`config.mk`:
```
export PLATFORM = asap7
export DESIGN_NAME = alkshseq
export DESIGN_NICKNAME = d
export VERILOG_FILES = /design/src/rtl/alkshseq.sv
export SDC_FILE = /design/constraint.sdc
export NUM_CORES = 1
export LEC_CHECK = 0
export ABC_AREA = 0
export BUFFER_PORTS_ARGS = -buffer_cell BUFx2_ASAP7_75t_R
export CORE_UTILIZATION = 54
export CORNER = TC
export CTS_BUF_LIST = BUFx8_ASAP7_75t_R
export CTS_CLUSTER_SIZE = 14
export DETAILED_ROUTE_END_ITERATION = 12
export GPL_TIMING_DRIVEN = 0
export PLACE_DENSITY = 0.82
export SLEW_MARGIN = 10
export SYNTH_ARGS = -nofsm -noshare
export SYNTH_HDL_FRONTEND = slang
export SYNTH_SLANG_ARGS = --single-unit
```
`constraint.sdc`:
```
# times in ps, capacitances in fF
create_clock -name clk_h -period 270 [get_ports clk_h]
set_input_delay 54 -clock clk_h [delete_from_list [all_inputs] [get_ports clk_h]]
set_output_delay 54 -clock clk_h [all_outputs]
set_load 1 [all_outputs]
```
`src/rtl/alkshseq.sv`:
```
// rtl/alkshseq.sv - multi-cycle shift sequencer driving the ALK ALU shift ops
module alkshseq #(
    parameter int CNT_W = 6
) (
    input  logic             clk_h,
    input  logic             reset_l,
    input  logic             start_h,
    input  logic             dir_shr_h,
    input  logic [1:0]       mode_h,
    input  logic [CNT_W-1:0] count_h,
    input  logic             fill_h,
    input  logic             stall_h,
    input  logic             abort_h,
    input  logic             alu_sout_shl_h,
    input  logic             alu_sout_shr_h,
    input  logic             alu_msb_h,
    output logic             alpctl_shl_op_h,
    output logic             alpctl_shr_op_h,
    output logic             alu_sin_h,
    output logic             carry_h,
    output logic             busy_h,
    output logic             done_h
);

    typedef enum logic [1:0] {
        S_IDLE  = 2'd0,
        S_SHIFT = 2'd1,
        S_DONE  = 2'd2
    } state_t;

    state_t           state_q, state_d;
    logic [CNT_W-1:0] cnt_q, cnt_d;
    logic             dir_q, dir_d;
    logic [1:0]       mode_q, mode_d;
    logic             carry_q, carry_d;
    logic             op_en;
    logic             shift_out;

    always_ff @(posedge clk_h or negedge reset_l) begin
        if (!reset_l) begin
            state_q <= S_IDLE;
            cnt_q   <= '0;
            dir_q   <= 1'b0;
            mode_q  <= 2'b00;
            carry_q <= 1'b0;
        end else begin
            state_q <= state_d;
            cnt_q   <= cnt_d;
            dir_q   <= dir_d;
            mode_q  <= mode_d;
            carry_q <= carry_d;
        end
    end

    // Bit leaving the ALU in the latched direction; also the rotate re-entry bit.
    assign shift_out = dir_q ? alu_sout_shr_h : alu_sout_shl_h;

    always_comb begin
        state_d = state_q;
        cnt_d   = cnt_q;
        dir_d   = dir_q;
        mode_d  = mode_q;
        carry_d = carry_q;
        op_en   = 1'b0;
        done_h  = 1'b0;
        case (state_q)
            S_IDLE: begin
                if (start_h && !abort_h) begin
                    cnt_d   = count_h;
                    dir_d   = dir_shr_h;
                    mode_d  = mode_h;
                    carry_d = 1'b0;
                    state_d = (count_h != '0) ? S_SHIFT : S_DONE;
                end
            end
            S_SHIFT: begin
                if (abort_h) begin
                    state_d = S_IDLE;
                    cnt_d   = '0;
                end else if (!stall_h && cnt_q != '0) begin
                    op_en   = 1'b1;
                    cnt_d   = cnt_q - CNT_W'(1);
                    carry_d = shift_out;
                    if (cnt_q == CNT_W'(1)) begin
                        state_d = S_DONE;
                    end
                end
            end
            S_DONE: begin
                done_h  = !abort_h;
                state_d = S_IDLE;
                cnt_d   = '0;
            end
            default: begin
                state_d = S_IDLE;
                cnt_d   = '0;
            end
        endcase
    end

    always_comb begin
        alu_sin_h = 1'b0;
        if (op_en) begin
            case (mode_q)
                2'b00:   alu_sin_h = 1'b0;
                2'b01:   alu_sin_h = dir_q ? alu_msb_h : 1'b0;
                2'b10:   alu_sin_h = shift_out;
                default: alu_sin_h = fill_h;
            endcase
        end
    end

    assign alpctl_shr_op_h = op_en & dir_q;
    assign alpctl_shl_op_h = op_en & ~dir_q;
    assign carry_h         = carry_q;
    assign busy_h          = (state_q != S_IDLE);

endmodule

```
==> results of run 1 <==
-- stage by stage --
stage | util, % | instances | area, um^2 | setup TNS (ps)
2_1_floorplan | - | 97 | 11.9 | 0
3_3_place_gp | 74.1 | 152 | 14.5 | -15.0
3_5_place_dp | 74.1 | 152 | 14.5 | -15.1
4_1_cts | 83.0 | 168 | 16.3 | -40.7
5_1_grt | 86.2 | 174 | 16.9 | -49.6
6_report | 86.2 | 174 | 16.9 | -34.6
-- layout make-up --
class | instances | share of cell area (%)
Sequential cell | 12 | 26.9
Multi-Input combinational cell | 58 | 37.0
Timing Repair Buffer | 41 | 19.8
Tap cell | 32 | 5.53
Clock buffer | 3 | 3.11
Tie cell | 12 | 3.11
Inverter | 15 | 4.15
Buffer | 1 | 0.432
-- kinds of logic after synthesis --
kind of cell	after synthesis	share of synthesized area [%]
DFF	12	39.8
and+or+nand+nor	31	26.3
buffers and inverters	16	6.76
other	1	0.383
AOI/OAI and AO/OA	26	26.8
-- cells in the final DEF (no fill, tap or decap), types with 5 or more instances in the layout --
cell and count:
NOR2x1 6, AOI21x1 5, AND3x1 5, TIEHIx1 12, DFFASRHQNx1 12, INVx1 14, BUFx2 22, BUFx3 19
AO32x1 11, OR3x1 5
-- sequential cells by signal, indices dropped and copies added, names as in the netlist --
name,cells
carry_h,1
state_q,2
dir_q,1
mode_q,2
cnt_q,6
-- report_power, final --
part | total (mW) | leakage (nW) | switching, mW | internal [mW]
Sequential | 0.103 | 1.98 | 0.0202 | 0.0832
Clock | 0.0552 | 0.716 | 0.0176 | 0.0376
Combinational | 0.242 | 9.29 | 0.116 | 0.126
Total | 0.401 | 12.0 | 0.154 | 0.247
-- layer usage --
metal / vias to the layer above / wire length [um]
M1: 425 / -
M2: 616 / 87
M3: 123 / 155
M4: 30 / 42
M5: 0 / 16
M6: 0 / 0
M7: - / 0
-- final timing paths --
check	cells past startpoint	endpoint	start
hold reg to reg	1	carry_h	carry_h
min in group clk_h	2	mode_q[0]	mode_h[0]
setup reg to reg	7	state_q[1]	state_q[1]
setup / recovery	5	alpctl_shr_op_h	cnt_q[0]
hold / removal	1	cnt_q[3]	reset_l
max in group asynchronous	1	cnt_q[0]	reset_l
-- Yosys cell counts, drive strengths merged --
cell        n
AND2        3
AND5        1
INV        15
AO32       11
TIEHI       1
OA211       2
OR3         5
NOR2        6
NAND2       2
AO211       1
AO21        5
OR5         2
OA21        1
AOI21       4
AND4        1
OR2         1
AND3        5
OAI21       1
OR4         4
NAND3       1
AOI211      1
BUF         1
DFFASRHQN  12
-- worst reg2reg max path, delay by kind of cell, from the launching register on --
family	cells	stage delay, ps
buf+inv	3	60
simple gates	1	23
compound gates	3	94
flops	1	68
-- what timing repair did --
item / CTS / global route
setup buffers: 13 / 5
setup endpoints to repair: 3 / 11
pin swaps: 4 / 2
gates cloned: 0 / 1
resized for setup: 2 / 1
hold buffers: 0 / 0
==> flow_summary.ini, run 1 <==
[status]
outcome = complete, but fails checks
violations = negative setup slack

[route]
routed_wl_um = 302
vias = 1194
drtPass1Iterations = 2
drt_iter0_drc = 11
ant_nets = 0
wire_per_inst_um = 1.74
via_per_inst = 6.86
drc_errors = 0

[grt]
grt_pass1_vias = 1049
gr-usage-m4_pct = 2.55
grt_overflow = 0
grt.total_usage_pct = 8.40
grt.busiest_layer = M3
grtUsagem3_pct = 17.9
grt_max_degree = 13
grtUsagem2_pct = 16.1
grt_pass1_wl_um = 450

[sta]
min_period_ps = 289
relSlewSlack_pct = 83.5
rsz0062_at_grt = yes
hold_viol_final = 0
slew_violations = 0
skew_ps = 0.961
setup_ws_ps = -19.2
worst_pin_slew_ps = 52.9
finalCritPeriodShare_pct = 107
whs_ps = 14.1
setup_viol = 2
fmax_ghz = 3.46

[clock_network]
clockBufferDepth = 2
cts_inserted_buffers = 3
cts_tree = built
clk_pin_slew_ps = 12
htreeDepth = 1
clock_latency_ps = 42
cts_root_buf = BUFx8
cts.sinks = 12

[floorplanning]
boundaryPins = 24
rows = 16
die-area_um2 = 43.6
start_util_pct = 58.3
core_area_um2 = 19.6
fp.dieW_um = 6.60
fp.dieH_um = 6.60

[min_path]
hold_path_class = in2async

[setup_path]
slowest_stage = DFFASRHQNx1
crit_arrival_ps = 235
critPathTopFamily = simple AND/OR/NAND/NOR gates
crit_fanout = 3
end_kind = primary output
cp-start-kind = flip-flop
crit_required_ps = 216
r2r_slack_ps = 9
crit_buf_inv = 2
critPathKind = reg2out
max_stage_delay_ps = 62
cp_cell_sequence = AND5x1 -> AO21x2 -> OR5x1 -> INVx1 -> BUFx3

[cells_and_area]
fill_cells = 82
nets = 162
num_antenna_cells = 0
multiInputGateArea_um2 = 6.24
drive_gt1_share_pct = 38.7
regArea_um2 = 4.55
area_delta_synth_final_pct = 47.7

[run]
max_cap_viol_count = 0

[power_and_ir_drop]
power.leakage_nw = 12.0
finalPower_mw = 0.401
peakVddDrop_v = 0.00894
p_per_area_nw_per_um2 = 23700

[yosys]
synth_warnings = 1
yosys_register_bits = 12
synth-seq-area-share_pct = 39.8
synth_cell_types = 26
yosys.area.top_type_share_pct = 39.8
syn_avg_cell_area_um2 = 0.133
synthTopCellsByArea = DFFASRHQNx1 (40%), AO32x1 (11%), INVx1 (5.4%)
synth.cell_area_um2 = 11.4
synthCells = 86
yosysTopAreaCell = DFFASRHQNx1

[placed_design]
place_congestion = 0.483
dp_hpwl_um = 196
io_buffers = 23
dp_slack_ps = -15.1
No activity file was read; power rests on OpenSTA's default activity.
==> run 2: changes to the inputs <==
CORE_ASPECT_RATIO = 0.9   (was default)
PLACE_DENSITY = 0.84   (was 0.82)
==> run 2 against run 1 <==
Against the previous run: the run still ends with negative setup slack unresolved; critical path type unchanged; largest cell class unchanged; clock skew is 0.66 ps higher; fmax is 2.9% lower; sequential share of layout area is 0.31 points higher; combinational power is 8.7% lower; highest routed layer unchanged; global-route usage is 0.27 points lower.
==> flow_summary.ini, run 2 (synthesis results as in run 1) <==
[sta]
setup_tns_ps = -82.9
setup_viol = 3
hold_viol_final = 0
relSlewSlack_pct = 75.4
slew_violations = 0
rsz0062_at_grt = yes
fmax_ghz = 3.36
skew_ps = 1.63
finalCritPeriodShare_pct = 110
setup_ws_ps = -27.9
worst_pin_slew_ps = 78.7
min_period_ps = 298
whs_ps = 12.7

[status]
outcome = complete, but fails checks
violations = negative setup slack

[grt]
grt_pass1_vias = 1065
grt_max_degree = 13
grt_overflow = 0
grt.total_usage_pct = 8.13
grt_pass1_wl_um = 449

[floorplanning]
boundaryPins = 24
die-area_um2 = 43.6
core_area_um2 = 19.5
start_util_pct = 58.7
fp.dieH_um = 6.36
rows = 15
fp.dieW_um = 6.85

[route]
drc_errors = 0
via_per_inst = 6.70
routed_wl_um = 290
vias = 1133
drtPass1Iterations = 3
ant_nets = 0
wire_per_inst_um = 1.72
drt_iter0_drc = 59

[setup_path]
crit_arrival_ps = 244
critPathKind = reg2out
slowest_stage = DFFASRHQNx1
timing.rr.start = state_q[1]
cp-start-kind = flip-flop
end_kind = primary output
crit_fanout = 3
critPathTopFamily = simple AND/OR/NAND/NOR gates
r2r_slack_ps = 8
crit_buf_inv = 2
crit_required_ps = 216
timing.rr.end = cnt_q[1]
rr_worst_depth = 6
cp_cell_sequence = AND5x2 -> AO21x2 -> OR5x1 -> INVx1 -> BUFx3
max_stage_delay_ps = 67

[power_and_ir_drop]
peakVddDrop_v = 0.0113
intPower_mw = 0.246
seqPwrFrac_pct = 26.7
p_clk_share_pct = 17.5
p_sw_mw = 0.151
power.leakage_nw = 11.8
p_per_area_nw_per_um2 = 23800
finalPower_mw = 0.397
combPwrFrac_pct = 55.8
p_sw_share_pct = 38.1

[cells_and_area]
area_delta_synth_final_pct = 46.0
nets = 158
drive_gt1_share_pct = 38.8
fill_cells = 71
largestRegisters = cnt_q: 6 flops, mode_q: 2 flops, state_q: 2 flops
final_cell_mix = BUFx2 (21), BUFx3 (18), INVx1 (14), DFFASRHQNx1 (12), TIEHIx1 (12)
largest_register_ffs = 6
final_core_util_pct = 85.8
regMostFlops = cnt_q
layout_commonest_cell = BUFx2
num_antenna_cells = 0

[clock_network]
clk_pin_slew_ps = 13
holdBufCountCts = 0
cts_root_buf = BUFx8
cts_tree = built
clock_latency_ps = 44
cts.sinks = 12
cts_inserted_buffers = 3
htreeDepth = 1
clockBufferDepth = 2

[placed_design]
io_buffers = 23
dp_slack_ps = -14.6
place_congestion = 0.499
dp_hpwl_um = 192

[run]
max_cap_viol_count = 0

[min_path]
hold_path_class = in2async
-- run 2: cell count changes in the layout (fill, tap and decap cells not counted), sizes merged --
cell / delta
BUF: -2
AOI21: -1
-- run 2: repair_timing --
item / in CTS / in global routing
resized for setup: 3 / 1
setup buffers: 12 / 3
endpoints found under the setup margin: 3 / 3
hold endpoints to repair: 0 / 0
pin swaps: 5 / 3
-- run 2: metrics by stage --
stage | instances | instance area [um^2]
final | 169 | 16.7
after floorplan | 97 | 11.9
after global routing | 169 | 16.7
after global placement | 150 | 14.5
after CTS | 166 | 16.3
after detailed placement | 150 | 14.5
-- run 2: cell type report --
| class | count | area (um^2) | share of cell area, % |
|---|---|---|---|
| Multi-Input combinational cell | 57 | 6.24 | 37.4 |
| Sequential cell | 12 | 4.55 | 27.2 |
| Timing Repair Buffer | 38 | 3.03 | 18.2 |
| Tap cell | 30 | 0.875 | 5.24 |
| Clock buffer | 4 | 0.700 | 4.19 |
| Inverter | 15 | 0.700 | 4.19 |
| Tie cell | 12 | 0.525 | 3.14 |
| Buffer | 1 | 0.0729 | 0.437 |
-- run 2: power by group through the flow --
stage / clock, mW / sequential, mW / combinational [mW]
2_1_floorplan: 0 / 0.112 / 0.134
6_report: 0.0695 / 0.106 / 0.221
4_1_cts: 0.0697 / 0.103 / 0.208
5_1_grt: 0.0726 / 0.107 / 0.229
3_5_place_dp: 0 / 0.116 / 0.161
3_3_place_gp: 0 / 0.116 / 0.158
-- run 2: worst max path at each step --
| stage | startpoint | to | slack [ps] | cells after the start |
|---|---|---|---|---|
| floorplan | cnt_q[0] | alpctl_shr_op_h | 14 | 4 |
| global placement | cnt_q[0] | alpctl_shr_op_h | -15 | 5 |
| detailed placement | cnt_q[0] | alpctl_shr_op_h | -15 | 5 |
| CTS | cnt_q[0] | alpctl_shr_op_h | -24 | 5 |
| global route | cnt_q[0] | alpctl_shl_op_h | -34 | 6 |
| finish | cnt_q[0] | alpctl_shr_op_h | -28 | 5 |
-- run 2: worst register-to-register path: cells and delay by family, from the launching register on --
family | cells | stage delay, ps
DFF | 1 | 66
and+or+nand+nor | 2 | 69
buffers and inverters | 2 | 39
AOI/OAI and AO/OA | 2 | 70
-- run 2: metal layers --
layer  up-vias  track usage [%]  wire (um)
M7           -                0          0
M6           0                0          0
M5           0             4.62         22
M4          27             3.80         45
M3         120             15.6        138
M2         570             16.1         83
M1         416                -          -
